--- src/rtl/tile_text_renderer.sv ---
// Tile text renderer: 80x60 grid of 8x8 glyphs, 16-entry RGB332 palette, blinking block cursor.
// Three pix_en-qualified stages: tile-map lookup, glyph lookup, colour resolve.
module tile_text_renderer #(
    parameter int unsigned BLINK_LOG2 = 5,
    parameter int unsigned MAP_COLS   = 80
) (
    input  logic        clk,
    input  logic        reset,
    input  logic        pix_en,
    input  logic [9:0]  hcount,
    input  logic [9:0]  vcount,
    input  logic        bright,
    input  logic        hsync_in,
    input  logic        vsync_in,
    output logic [12:0] map_addr,
    input  logic [15:0] map_data,
    output logic [10:0] glyph_addr,
    input  logic [7:0]  glyph_data,
    input  logic        pal_we,
    input  logic [3:0]  pal_addr,
    input  logic [7:0]  pal_wdata,
    input  logic        cursor_en,
    input  logic [6:0]  cursor_x,
    input  logic [5:0]  cursor_y,
    output logic [7:0]  rgb,
    output logic        hsync,
    output logic        vsync,
    output logic        bright_out
);

    function automatic logic [7:0] pal_default(input logic [3:0] i);
        return {i[2], i[2], i[3], i[1], i[1], i[3], i[0], i[3]};
    endfunction

    logic [7:0]  palette [16];
    logic [BLINK_LOG2:0] frame_cnt;

    // stage 0
    logic [6:0]  col_s0;
    logic [5:0]  row_s0;
    logic [2:0]  px_s0;
    logic [2:0]  py_s0;
    logic        hs_s0, vs_s0, br_s0;

    // stage 1
    logic [6:0]  col_s1;
    logic [5:0]  row_s1;
    logic [2:0]  px_s1;
    logic [7:0]  attr_s1;
    logic        hs_s1, vs_s1, br_s1;

    logic [6:0]  col_in;
    logic [5:0]  row_in;
    logic [12:0] map_addr_next;
    logic        glyph_bit;
    logic        cursor_hit;
    logic [3:0]  pal_idx;
    logic [7:0]  rgb_next;
    logic        unused_vcount_msb;

    assign col_in            = hcount[9:3];
    assign row_in            = vcount[8:3];
    assign unused_vcount_msb = vcount[9];

    // constant multiply by MAP_COLS reduces to the (row<<6)+(row<<4) shift-add for 80 columns
    always_comb begin
        map_addr_next = '0;
        if (bright) begin
            map_addr_next = 13'(row_in) * 13'(MAP_COLS) + 13'(col_in);
        end
    end

    always_ff @(posedge clk or negedge reset) begin
        if (!reset) begin
            col_s0   <= '0;
            row_s0   <= '0;
            px_s0    <= '0;
            py_s0    <= '0;
            hs_s0    <= 1'b1;
            vs_s0    <= 1'b1;
            br_s0    <= 1'b0;
            map_addr <= '0;
        end else if (pix_en) begin
            col_s0   <= col_in;
            row_s0   <= row_in;
            px_s0    <= hcount[2:0];
            py_s0    <= vcount[2:0];
            hs_s0    <= hsync_in;
            vs_s0    <= vsync_in;
            br_s0    <= bright;
            map_addr <= map_addr_next;
        end
    end

    always_ff @(posedge clk or negedge reset) begin
        if (!reset) begin
            col_s1     <= '0;
            row_s1     <= '0;
            px_s1      <= '0;
            attr_s1    <= '0;
            hs_s1      <= 1'b1;
            vs_s1      <= 1'b1;
            br_s1      <= 1'b0;
            glyph_addr <= '0;
        end else if (pix_en) begin
            col_s1     <= col_s0;
            row_s1     <= row_s0;
            px_s1      <= px_s0;
            attr_s1    <= map_data[15:8];
            hs_s1      <= hs_s0;
            vs_s1      <= vs_s0;
            br_s1      <= br_s0;
            glyph_addr <= {map_data[7:0], py_s0};
        end
    end

    // cursor swaps fg/bg, which is the same as inverting the glyph bit
    always_comb begin
        glyph_bit  = glyph_data[3'd7 - px_s1];
        cursor_hit = cursor_en && (col_s1 == cursor_x) && (row_s1 == cursor_y)
                     && frame_cnt[BLINK_LOG2];
        pal_idx    = (glyph_bit ^ cursor_hit) ? attr_s1[3:0] : attr_s1[7:4];
        rgb_next   = br_s1 ? palette[pal_idx] : 8'h00;
    end

    always_ff @(posedge clk or negedge reset) begin
        if (!reset) begin
            rgb        <= '0;
            hsync      <= 1'b1;
            vsync      <= 1'b1;
            bright_out <= 1'b0;
        end else if (pix_en) begin
            rgb        <= rgb_next;
            hsync      <= hs_s1;
            vsync      <= vs_s1;
            bright_out <= br_s1;
        end
    end

    always_ff @(posedge clk or negedge reset) begin
        if (!reset) begin
            frame_cnt <= '0;
        end else if (pix_en && vs_s0 && !vsync_in) begin
            frame_cnt <= frame_cnt + 1'b1;
        end
    end

    always_ff @(posedge clk or negedge reset) begin
        if (!reset) begin
            for (int unsigned i = 0; i < 16; i++) begin
                palette[i] <= pal_default(4'(i));
            end
        end else if (pal_we) begin
            palette[pal_addr] <= pal_wdata;
        end
    end

endmodule
--- config.mk ---
export PLATFORM = ihp-sg13g2
export DESIGN_NAME = tile_text_renderer
export DESIGN_NICKNAME = d
export VERILOG_FILES = /design/src/rtl/tile_text_renderer.sv
export SDC_FILE = /design/constraint.sdc
export NUM_CORES = 1
export LEC_CHECK = 0
export BUFFER_PORTS_ARGS = -buffer_cell sg13g2_buf_2
export CORE_MARGIN = 24
export CORE_UTILIZATION = 45
export DETAILED_ROUTE_END_ITERATION = 6
export PLACE_DENSITY = 0.61
export SETUP_SLACK_MARGIN = 0.05
export SLEW_MARGIN = 10
export SYNTH_ARGS = -nofsm -noshare
export SYNTH_HDL_FRONTEND = slang
export SYNTH_SLANG_ARGS = --single-unit
--- constraint.sdc ---
create_clock -name clk -period 3.5 [get_ports clk]
set_input_delay 0.525 -clock clk [delete_from_list [all_inputs] [get_ports clk]]
set_output_delay 0.525 -clock clk [all_outputs]
set_load 0.01 [all_outputs]
==> results.py, run 1 <==
metrics = {
    "place": {
        "dp_worst_setup_slack_ns": 0.7740,
        "place.gp.congestion": 0.5635,
        "place.port_buffers": 110,
        "placed_cell_area_sq_um": 20010,
        "dp_hpwl_um": 28130,
    },
    "grt": {
        "grt_max_degree": 9,
        "grt_pass1_wl_um": 55890,
        "grt_pass1_vias": 7754,
        "antenna_found_initial": 0,
        "track_usage_pct": 7.486,
        "grt_overflow": 0,
    },
    "synth": {
        "yosys.area.top_type": "dfrbpq_1",
        "synth.most_common_cell": "dfrbpq_1",
        "synth-main-ff-cell": "dfrbpq_1",
        "syn-instance-count": 928,
        "syn_area_per_cell_sq_um": 20.47,
        "syn_nets": 1005,
        "ys_top_cells_by_count": "218 x dfrbpq_1, 131 x mux2_1, 117 x nand2_1, 117 x o21ai_1, 71 x buf_1",
        "synthesis.area_sq_um": 18990,
        "ys_warn_count": 1,
        "synth_top_area_share_pct": 56.23,
        "synthTopCellsByArea": "dfrbpq_1 56%, mux2_1 13%, o21ai_1 5.6%",
        "synth_seq_cells": 218,
        "ys_types": 35,
        "ys_seq_area_share_pct": 56.23,
    },
    "drt": {
        "drtIter0Drc": 283,
        "drt-wirelength-per-cell_um": 33.69,
        "postRouteAntennaNets": 0,
        "wirelength_um": 36920,
        "vias_per_cell": 6.575,
        "vias": 7206,
        "drt_first_pass_iters": 4,
        "drc": 0,
    },
    "timing": {
        "fmax_mhz": 404.9,
        "worstMarginPinSlew_ns": 0.7366,
        "rsz0062_at_grt": "no",
        "drv_fanout": 0,
        "layout_setup_ws_ns": 1.030,
        "fin_worst_skew_ns": 0.006654,
        "finalCriticalPeriod_ns": 2.470,
        "setup-tns-final_ns": 0,
        "hold_violations": 0,
        "relSlewSlack_pct": 70.62,
        "period_share_pct": 70.57,
        "setup_viol": 0,
        "slew_violations": 0,
    },
    "die": {
        "rows": 53,
        "die-area_sq_um": 64230,
        "start_util_pct": 46.15,
        "core_sq_um": 41160,
        "die_w_um": 253.4,
        "fp.dieH_um": 253.4,
        "ioPinCount": 112,
        "num_tap_cells": 0,
    },
    "pwr": {
        "total_power_mw": 7.176,
        "vdd_drop_max_v": 0.005403,
        "leakagePower_nw": 1387,
        "powerDensity_nw_per_um2": 334.6,
    },
    "clock_network": {
        "post-cts-setup-buffers": 0,
        "clock_latency_ns": 0.31,
        "clk_pin_slew_ns": 0.03,
        "cts_made_buffers": 33,
        "clk_path_buf_depth": 3,
        "clock-root-buffer": "buf_8",
        "post_cts_resized": 0,
        "clock_sinks": 218,
        "holdBufCountCts": 0,
        "cts_tree": "done",
        "h-tree-depth": 2,
    },
    "job": {
        "cap_violations": 0,
    },
    "run_status": {
        "status": "finished, final reports clean",
    },
    "cells_and_area": {
        "drive_above_1_share_pct": 14.96,
        "antennaDiodeCount": 0,
        "stdcell_area_sq_um": 21450,
        "fin_util_pct": 52.11,
        "syn_to_final_growth_pct": 12.92,
        "final_nets": 1174,
        "fillers": 2196,
    },
    "worst_setup_path": {
        "setup.worst_path.start_class": "flip-flop",
        "cp.arrival_ns": 2.66,
        "path_class": "flip-flop to flip-flop",
        "cp_max_fo": 8,
        "end_kind": "flip-flop",
        "cp.required_ns": 3.69,
    },
    "min_path": {
        "hp-class": "flip-flop to flip-flop",
    },
}
## cell usage in the layout (no fill, tap or decap)
| cell type | count |
|---|---|
| xor2_1 | 21 |
| nor2b_1 | 8 |
| a21o_1 | 9 |
| inv_1 | 30 |
| o21ai_1 | 117 |
| nor4_2 | 3 |
| a22oi_1 | 6 |
| nor4_1 | 3 |
| nand2b_1 | 6 |
| buf_4 | 1 |
| nor3_1 | 8 |
| a21oi_1 | 36 |
| mux4_1 | 22 |
| and3_1 | 3 |
| mux2_2 | 5 |
| nor2_1 | 31 |
| and2_1 | 6 |
| nand3_1 | 23 |
| dfrbpq_1 | 218 |
| inv_4 | 1 |
| and4_1 | 1 |
| nand2_2 | 2 |
| nand2_1 | 117 |
| nand3b_1 | 1 |
| or2_1 | 2 |
| buf_2 | 113 |
| buf_1 | 108 |
| a21oi_2 | 2 |
| buf_8 | 5 |
| nor2b_2 | 1 |
| a221oi_1 | 6 |
| mux2_1 | 131 |
| nand4_1 | 5 |
| xnor2_1 | 14 |
| nor2_2 | 2 |
| buf_16 | 29 |
## kinds of logic after synthesis
kind of cell | count (synthesis) | synth area share, %
muxes | 158 | 17.45
xor gates and xnor gates | 35 | 2.675
DFF | 218 | 56.23
AOI/OAI and AO/OA | 176 | 8.864
buffers and inverters | 119 | 5.149
and+or+nand+nor | 222 | 9.629
## power by group
| group | internal [mW] | switching, mW |
|---|---|---|
| combinational | 0.550 | 0.498 |
| sequential | 3.95 | 0.161 |
| clock | 1.30 | 0.716 |
## layout make-up
class	count	area, sq um	share of cell area, %
flip-flops and latches	218	10680	49.80
multi-input cells	591	7336	34.20
repair buffers	222	1823	8.503
clock buffers	34	1433	6.684
inverters	31	174.2	0.8122
## state kept, by name, indices dropped and copies added (netlist names), 7 cells and up
name        cells
palette       128
map_addr       13
glyph_addr     11
attr_s1         8
rgb             8
col_s0          7
col_s1          7
## layer usage
layer / global-route usage, % / wire length [um]
Metal2: 17.20 / 18280
Metal3: 13.11 / 18160
Metal4: 0 / 482
Metal5: 0 / 0
## stage by stage
| step | hold WS [ns] | cells |
|---|---|---|
| final | 0.2797 | 1096 |
| after global routing | 0.2938 | 1096 |
| after CTS | 0.2833 | 1096 |
| after detailed placement | 0.2758 | 1062 |
| after global placement | 0.2692 | 1062 |
| after floorplan | 0.2603 | 928 |
## final timing paths
path / startpoint / cells past startpoint / slack [ns] / end
worst max-delay path: px_s1[2]$_DFFE_PN0P_ / 12 / 1.03 / rgb[2]$_DFFE_PN0P_
worst min-delay path: palette[71]$_DFFE_PN1P_ / 2 / 0.28 / palette[71]$_DFFE_PN1P_
worst max register to register: px_s1[2]$_DFFE_PN0P_ / 12 / 1.03 / rgb[2]$_DFFE_PN0P_
worst min register to register: palette[71]$_DFFE_PN1P_ / 2 / 0.28 / palette[71]$_DFFE_PN1P_
max in group asynchronous: reset / 5 / 2.04 / palette[2]$_DFFE_PN1P_
min in group asynchronous: reset / 1 / 0.49 / palette[61]$_DFFE_PN1P_
## worst max-delay path, stage by stage (launching register included)
cell	delay (ns)
dfrbpq_1	0.25
mux4_1	0.27
mux2_1	0.22
buf_1	0.17
and2_1	0.11
o21ai_1	0.16
and2_1	0.23
buf_2	0.22
buf_2	0.20
mux4_1	0.17
mux2_1	0.15
o21ai_1	0.11
a21o_1	0.09
Power figures use the tool's default switching activity.
==> run 2: changes to the inputs <==
--- a/config.mk
+++ b/config.mk
@@ -5,11 +5,12 @@
 export SDC_FILE = /design/constraint.sdc
 export NUM_CORES = 1
 export LEC_CHECK = 0
+export ABC_AREA = 1
 export BUFFER_PORTS_ARGS = -buffer_cell sg13g2_buf_2
 export CORE_MARGIN = 24
 export CORE_UTILIZATION = 45
 export DETAILED_ROUTE_END_ITERATION = 6
-export PLACE_DENSITY = 0.61
+export PLACE_DENSITY = 0.64
 export SETUP_SLACK_MARGIN = 0.05
 export SLEW_MARGIN = 10
 export SYNTH_ARGS = -nofsm -noshare
==> constraint.sdc (replaced) <==
create_clock -name clk -period 2 [get_ports clk]
set_input_delay 0.3 -clock clk [delete_from_list [all_inputs] [get_ports clk]]
set_output_delay 0.3 -clock clk [all_outputs]
set_load 0.01 [all_outputs]
==> run 2 against run 1 <==
Net effect: die area increased by 4.3%; count of clock-buffer cells in the layout unchanged; power increased by 78%; critical path depth up 7; setup slack got worse by 0.83 ns; critical path type unchanged; first-iteration DRC count up 60%; clock skew fell by 0.0015 ns; sequential power up 73%.
==> results.py, run 2 <==
metrics = {
    "worst_setup_path": {
        "end_kind": "flip-flop",
        "cp_max_fo": 7,
        "cp.required_ns": 2.19,
        "worstPathCellList": "inv_2 -> nand2_2 -> nand2_1 -> nor2_1 -> nand2_2 -> nor2_2 -> nand2_2 -> nand2_2 -> nand2_2 -> buf_8 -> o21ai_1 -> buf_8 -> buf_4 -> nand3_1 -> nand3_1 -> nand3_1 -> nand2_2 -> nand2_2 -> nand2_2",
        "slowest_delay_ns": 0.20,
        "setup.worst_path.start_class": "flip-flop",
        "path_buf_inv": 4,
        "crit_slowest_cell": "dfrbpq_1",
        "critical-path-top-delay-family": "simple AND/OR/NAND/NOR gates",
        "cp.arrival_ns": 1.99,
        "path_class": "flip-flop to flip-flop",
        "cpMostUsedCell": "nand2_2",
    },
    "drt": {
        "drc": 0,
        "vias": 8718,
        "vias_per_cell": 5.988,
        "drt-wirelength-per-cell_um": 27.01,
        "postRouteAntennaNets": 0,
        "metal2Wirelength_um": 20650,
        "metal3_length_um": 17960,
        "drt_first_pass_iters": 4,
        "drtIter0Drc": 452,
        "wirelength_um": 39330,
        "wl_metal4_um": 712,
    },
    "place": {
        "place.gp.congestion": 0.5044,
        "dp_hpwl_um": 30830,
        "place.port_buffers": 110,
        "place_inst": 1419,
        "dp_worst_setup_slack_ns": -0.01358,
        "placed_cell_area_sq_um": 21500,
    },
    "clock_network": {
        "h-tree-depth": 2,
        "clk_pin_slew_ns": 0.03,
        "cts_tree": "done",
        "clk_path_buf_depth": 3,
        "cts_made_buffers": 33,
        "holdBufCountCts": 0,
        "clock-root-buffer": "buf_8",
        "clock_sinks": 218,
        "clock_latency_ns": 0.31,
    },
    "die": {
        "die_w_um": 258.8,
        "die-area_sq_um": 66970,
        "core_sq_um": 43810,
        "start_util_pct": 45.64,
        "num_tap_cells": 0,
        "rows": 55,
        "fp.dieH_um": 258.8,
        "ioPinCount": 112,
    },
    "timing": {
        "finalCriticalPeriod_ns": 1.800,
        "slew_violations": 0,
        "worstMarginPinSlew_ns": 0.3049,
        "period_share_pct": 90.02,
        "rsz0062_at_grt": "yes",
        "layout_setup_ws_ns": 0.1996,
        "fmax_mhz": 555.4,
        "setup_viol": 0,
        "relSlewSlack_pct": 87.84,
        "drv_fanout": 0,
        "fin_worst_skew_ns": 0.005180,
        "hold_violations": 0,
    },
    "cells_and_area": {
        "fillers": 2465,
        "reg_top3": "palette (128), map_addr (13), glyph_addr (11)",
        "final_cells": 1456,
        "largest_register_ffs": 128,
        "syn_to_final_growth_pct": 15.16,
        "drive_above_1_share_pct": 21.02,
        "layout_commonest_cell": "nand2_1",
        "stdcell_area_sq_um": 23020,
        "final_nets": 1534,
        "final_cell_mix": "265 x nand2_1, 208 x dfrbpq_1, 152 x o21ai_1",
        "regMostFlops": "palette",
        "fin_util_pct": 52.55,
        "antennaDiodeCount": 0,
    },
    "synth": {
        "ys_types": 30,
        "synthesis.area_sq_um": 19990,
        "ys_warn_count": 1,
        "syn-instance-count": 1223,
        "synth_top_area_share_pct": 53.42,
        "syn_area_per_cell_sq_um": 16.35,
        "syn_nets": 1300,
        "synth_seq_cells": 218,
        "yosys.area.top_type": "dfrbpq_1",
        "synth-main-ff-cell": "dfrbpq_1",
        "ys_top_cells_by_count": "267 x nand2_1, 218 x dfrbpq_1, 152 x o21ai_1",
        "synth.most_common_cell": "nand2_1",
        "synthTopCellsByArea": "dfrbpq_1 53%, nand2_1 9.7%, o21ai_1 6.9%",
        "ys_seq_area_share_pct": 53.42,
    },
    "grt": {
        "grt_pass1_vias": 9012,
        "grt_pass1_wl_um": 61110,
        "antenna_found_initial": 0,
        "grt_overflow": 0,
        "grt_max_degree": 9,
        "track_usage_pct": 7.820,
    },
    "pwr": {
        "powerDensity_nw_per_um2": 555.7,
        "p_seq_share_pct": 55.7,
        "combPwrFrac_pct": 16.7,
        "total_power_mw": 12.79,
        "p_sw_mw": 2.632,
        "switching_share_pct": 20.57,
        "clockPowerShare_pct": 27.6,
        "internal_power_mw": 10.16,
        "vdd_drop_max_v": 0.007543,
        "leakagePower_nw": 1445,
    },
    "min_path": {
        "hp-class": "primary input to flip-flop",
    },
    "job": {
        "cap_violations": 0,
    },
    "run_status": {
        "status": "finished, final reports clean",
    },
}
## run 2: cell count changes after synthesis, sizes merged, moves of 10 or more
cell / delta
nor2: +41
nand2b: +65
mux2: -113
nand3: +111
inv: +44
mux4: -22
buf: -16
o21ai: +35
xor2: -10
nand2: +202
## run 2: kinds of logic after synthesis
| family | after synthesis | share of synthesized area, % |
|---|---|---|
| DFF | 218 | 53.42 |
| buffers and inverters | 147 | 7.660 |
| xor gates and xnor gates | 24 | 1.742 |
| and+or+nand+nor | 615 | 26.11 |
| AOI/OAI and AO/OA | 196 | 8.984 |
| muxes | 23 | 2.087 |
## run 2: through the flow
stage	setup TNS, ns	hold slack (ns)
2_1_floorplan	0	0.2560
3_3_place_gp	0	0.2662
3_5_place_dp	-0.01358	0.2720
4_1_cts	0	0.1142
5_1_grt	0	0.1173
6_report	0	0.1334
## run 2: final timing paths
kind,slack (ns),endpoint,depth (start not counted),startpoint
worst min-delay path,0.13,hs_s0$_DFFE_PN1P_,2,hsync_in
worst max register to register,0.20,rgb[0]$_DFFE_PN0P_,19,row_s1[0]$_DFFE_PN0P_
max in group asynchronous,1.07,palette[94]$_DFFE_PN1P_,4,reset
worst max-delay path,0.20,rgb[0]$_DFFE_PN0P_,19,row_s1[0]$_DFFE_PN0P_
worst min register to register,0.28,frame_cnt[2]$_DFFE_PN0P_,1,frame_cnt[2]$_DFFE_PN0P_
min in group asynchronous,0.30,palette[120]$_DFFE_PN0P_,1,reset
## run 2: cell type report
type / instances / area [sq um] / area share (%)
flip-flops and latches: 218 / 10700 / 46.47
multi-input cells: 858 / 7796 / 33.86
repair buffers: 271 / 2651 / 11.51
clock buffers: 34 / 1433 / 6.226
inverters: 75 / 444.5 / 1.931
## run 2: metal layers
layer	track usage, %	up-vias	part of all wire [%]
Metal5	0	-	0
Metal4	0	0	1.8
Metal2	19.16	3966	53
Metal1	-	4619	-
Metal3	12.77	133	46
## run 2: repair_timing
action | CTS | global route
setup buffers | 0 | 3
endpoints found under the setup margin | 0 | 8
gates resized for setup | 0 | 24
## run 2: power groups by stage
stage	combinational, mW	clock [mW]	sequential, mW
after floorplan	1.50	0	7.11
after global placement	2.07	0	7.16
after detailed placement	2.11	0	7.16
after CTS	2.12	3.56	7.13
after global routing	2.37	3.72	7.19
final	2.14	3.53	7.13
==> run 3: changes to the inputs <==
--- a/config.mk
+++ b/config.mk
@@ -7,10 +7,12 @@
 export LEC_CHECK = 0
 export ABC_AREA = 1
 export BUFFER_PORTS_ARGS = -buffer_cell sg13g2_buf_2
+export CELL_PAD_IN_SITES_DETAIL_PLACEMENT = 1
+export CELL_PAD_IN_SITES_GLOBAL_PLACEMENT = 1
 export CORE_MARGIN = 24
-export CORE_UTILIZATION = 45
+export CORE_UTILIZATION = 43
 export DETAILED_ROUTE_END_ITERATION = 6
-export PLACE_DENSITY = 0.64
+export PLACE_DENSITY = 0.74
 export SETUP_SLACK_MARGIN = 0.05
 export SLEW_MARGIN = 10
 export SYNTH_ARGS = -nofsm -noshare
==> run 3 against run 2 <==
Net effect: clock skew increased by 0.0035 ns; setup slack got worse by 0.045 ns; register-to-register slack got worse by 0.05 ns; cell count increased by 0.76%; global-route usage increased by 0.29 points; fmax decreased by 2.5%; sequential cell count unchanged; worst hold slack improved by 0.0037 ns; power increased by 0.45%; die area increased by 3.8%; utilization decreased by 1.9 points; critical path type unchanged; largest power group unchanged; highest routed layer is now Metal5.
==> results.py, run 3 (synthesis results as in run 2) <==
metrics = {
    "grt": {
        "grt_max_degree": 9,
        "use_metal2_pct": 20.62,
        "use_metal3_pct": 12.62,
        "grt_busiest_layer": "Metal2",
        "grt_pass1_wl_um": 66460,
        "track_usage_pct": 8.105,
        "grt_pass1_vias": 9453,
        "grt_overflow": 0,
        "metal4_usage_pct": 0,
        "antenna_found_initial": 0,
    },
    "job": {
        "cap_violations": 0,
    },
    "timing": {
        "layout_setup_ws_ns": 0.1542,
        "relSlewSlack_pct": 85.61,
        "hold_violations": 0,
        "finalCriticalPeriod_ns": 1.846,
        "fin_worst_skew_ns": 0.008642,
        "rsz0062_at_grt": "yes",
        "period_share_pct": 92.29,
        "fin_hold_ws_ns": 0.1371,
        "worstMarginPinSlew_ns": 0.3609,
        "setup_viol": 0,
        "slew_violations": 0,
        "fmax_mhz": 541.8,
        "drv_fanout": 0,
    },
    "cells_and_area": {
        "final_cells": 1467,
        "final_cell_mix": "264 x nand2_1, 209 x dfrbpq_1, 152 x o21ai_1",
        "regMostFlops": "palette",
        "antennaDiodeCount": 0,
        "drive_above_1_share_pct": 21.13,
        "reg_top3": "palette (128), map_addr (13), glyph_addr (11)",
        "stdcell_area_sq_um": 23100,
        "layout_commonest_cell": "nand2_1",
        "syn_to_final_growth_pct": 15.55,
        "largest_register_ffs": 128,
        "final_nets": 1545,
    },
    "worst_setup_path": {
        "path_buf_inv": 4,
        "cp.required_ns": 2.18,
        "cp_max_fo": 8,
        "cp.arrival_ns": 2.03,
        "worstPathCellList": "inv_2 -> nor2_1 -> nor2_1 -> nand2_1 -> nor2_2 -> nand2_2 -> nor2_2 -> nand2_2 -> buf_4 -> nand3_1 -> nand2_2 -> buf_8 -> buf_8 -> nand2_1 -> nand3_1 -> nand3_1 -> nand3_1 -> nand2_2 -> nand2_2 -> nand2_2",
        "reg2reg_depth": 20,
        "r2r_slack_ns": 0.15,
        "cpMostUsedCell": "nand2_2",
        "path_depth": 20,
        "reg2reg_to": "rgb[0]$_DFFE_PN0P_",
        "crit_slowest_cell": "dfrbpq_1",
        "slowest_delay_ns": 0.20,
        "end_kind": "flip-flop",
        "r2r_start": "row_s1[5]$_DFFE_PN0P_",
        "critical-path-top-delay-family": "simple AND/OR/NAND/NOR gates",
        "path_class": "flip-flop to flip-flop",
        "setup.worst_path.start_class": "flip-flop",
    },
    "drt": {
        "postRouteAntennaNets": 0,
        "drtIter0Drc": 323,
        "drt_first_pass_iters": 4,
        "drt-wirelength-per-cell_um": 29.44,
        "vias": 8912,
        "vias_per_cell": 6.075,
        "drc": 0,
        "wirelength_um": 43180,
    },
    "place": {
        "dp_hpwl_um": 33370,
        "place_inst": 1421,
        "placed_cell_area_sq_um": 21410,
        "place.port_buffers": 110,
        "place.gp.congestion": 0.5084,
        "dp_worst_setup_slack_ns": -0.07359,
    },
    "pwr": {
        "p_seq_share_pct": 55.7,
        "switching_share_pct": 20.99,
        "internal_power_mw": 10.15,
        "clockPowerShare_pct": 27.5,
        "leakagePower_nw": 1413,
        "powerDensity_nw_per_um2": 556.3,
        "combPwrFrac_pct": 16.9,
        "total_power_mw": 12.85,
        "vdd_drop_max_v": 0.006630,
        "p_sw_mw": 2.698,
    },
    "run_status": {
        "status": "finished, final reports clean",
    },
    "clock_network": {
        "clk_path_buf_depth": 3,
        "clock_sinks": 218,
        "clock-root-buffer": "buf_8",
        "clock_latency_ns": 0.31,
        "cts_made_buffers": 33,
        "h-tree-depth": 2,
        "cts_tree": "done",
        "holdBufCountCts": 0,
        "clk_pin_slew_ns": 0.03,
    },
    "die": {
        "core_sq_um": 45620,
        "start_util_pct": 43.82,
        "die-area_sq_um": 69500,
        "fp.dieH_um": 263.6,
        "rows": 56,
        "ioPinCount": 112,
        "die_w_um": 263.6,
        "num_tap_cells": 0,
    },
    "min_path": {
        "hold_end": "hs_s0$_DFFE_PN1P_",
        "min-delay-start": "hsync_in",
        "hp-class": "primary input to flip-flop",
        "hold_depth": 2,
    },
}
[run 3: changes by cell type in the layout (fill, tap and decap cells not counted), sizes merged]
cell / previous run / this run
buf: 305 / 316
[run 3: per-stage QoR]
stage | util, % | TNS [ns]
2_1_floorplan | - | 0
3_3_place_gp | 46.93 | -0.1176
3_5_place_dp | 46.93 | -0.2902
4_1_cts | 50.11 | 0
5_1_grt | 50.64 | -0.1005
6_report | 50.64 | 0
[run 3: timing repair]
item | in CTS | in global routing
resized for setup | 0 | 35
endpoints found under the setup margin | 1 | 8
gates cloned | 0 | 0
pin swaps | 0 | 34
setup buffers | 2 | 10
[run 3: final cells by class]
cell class | count | area, sq um
inverters | 75 | 444.5
flip-flops and latches | 218 | 10700
repair buffers | 282 | 2713
multi-input cells | 858 | 7815
fillers | 3093 | 22520
clock buffers | 34 | 1433
[run 3: routing by layer]
metal   wire length [um]  part of all wire, %
Metal2             24640                   57
Metal3             18300                   42
Metal4               212                 0.49
Metal5                36                0.083
[run 3: worst max-delay path by stage]
stage / start / end / slack, ns
after floorplan: cursor_y[5] / rgb[0]$_DFFE_PN0P_ / 0.42
final: row_s1[5]$_DFFE_PN0P_ / rgb[0]$_DFFE_PN0P_ / 0.15
after CTS: frame_cnt[5]$_DFFE_PN0P_ / rgb[5]$_DFFE_PN0P_ / 0.05
after global placement: cursor_y[1] / rgb[5]$_DFFE_PN0P_ / -0.04
after global routing: row_s1[5]$_DFFE_PN0P_ / rgb[4]$_DFFE_PN0P_ / -0.03
after detailed placement: cursor_x[4] / rgb[5]$_DFFE_PN0P_ / -0.07
[run 3: worst register-to-register path: stages, from the launching register on]
cell      delay [ns]
dfrbpq_1        0.20
inv_2           0.04
nor2_1          0.03
nor2_1          0.08
nand2_1         0.09
nor2_2          0.07
nand2_2         0.07
nor2_2          0.09
nand2_2         0.08
buf_4           0.09
nand3_1         0.07
nand2_2         0.10
buf_8           0.12
buf_8           0.09
nand2_1         0.03
nand3_1         0.17
nand3_1         0.08
nand3_1         0.09
nand2_2         0.06
nand2_2         0.05
nand2_2         0.03
[run 3: power by group through the flow]
stage / clock, mW / combinational (mW) / sequential, mW
4_1_cts: 3.56 / 2.09 / 7.16
5_1_grt: 3.71 / 2.40 / 7.22
6_report: 3.53 / 2.17 / 7.16
3_5_place_dp: 0 / 2.08 / 7.19
2_1_floorplan: 0 / 1.50 / 7.11
3_3_place_gp: 0 / 2.01 / 7.18
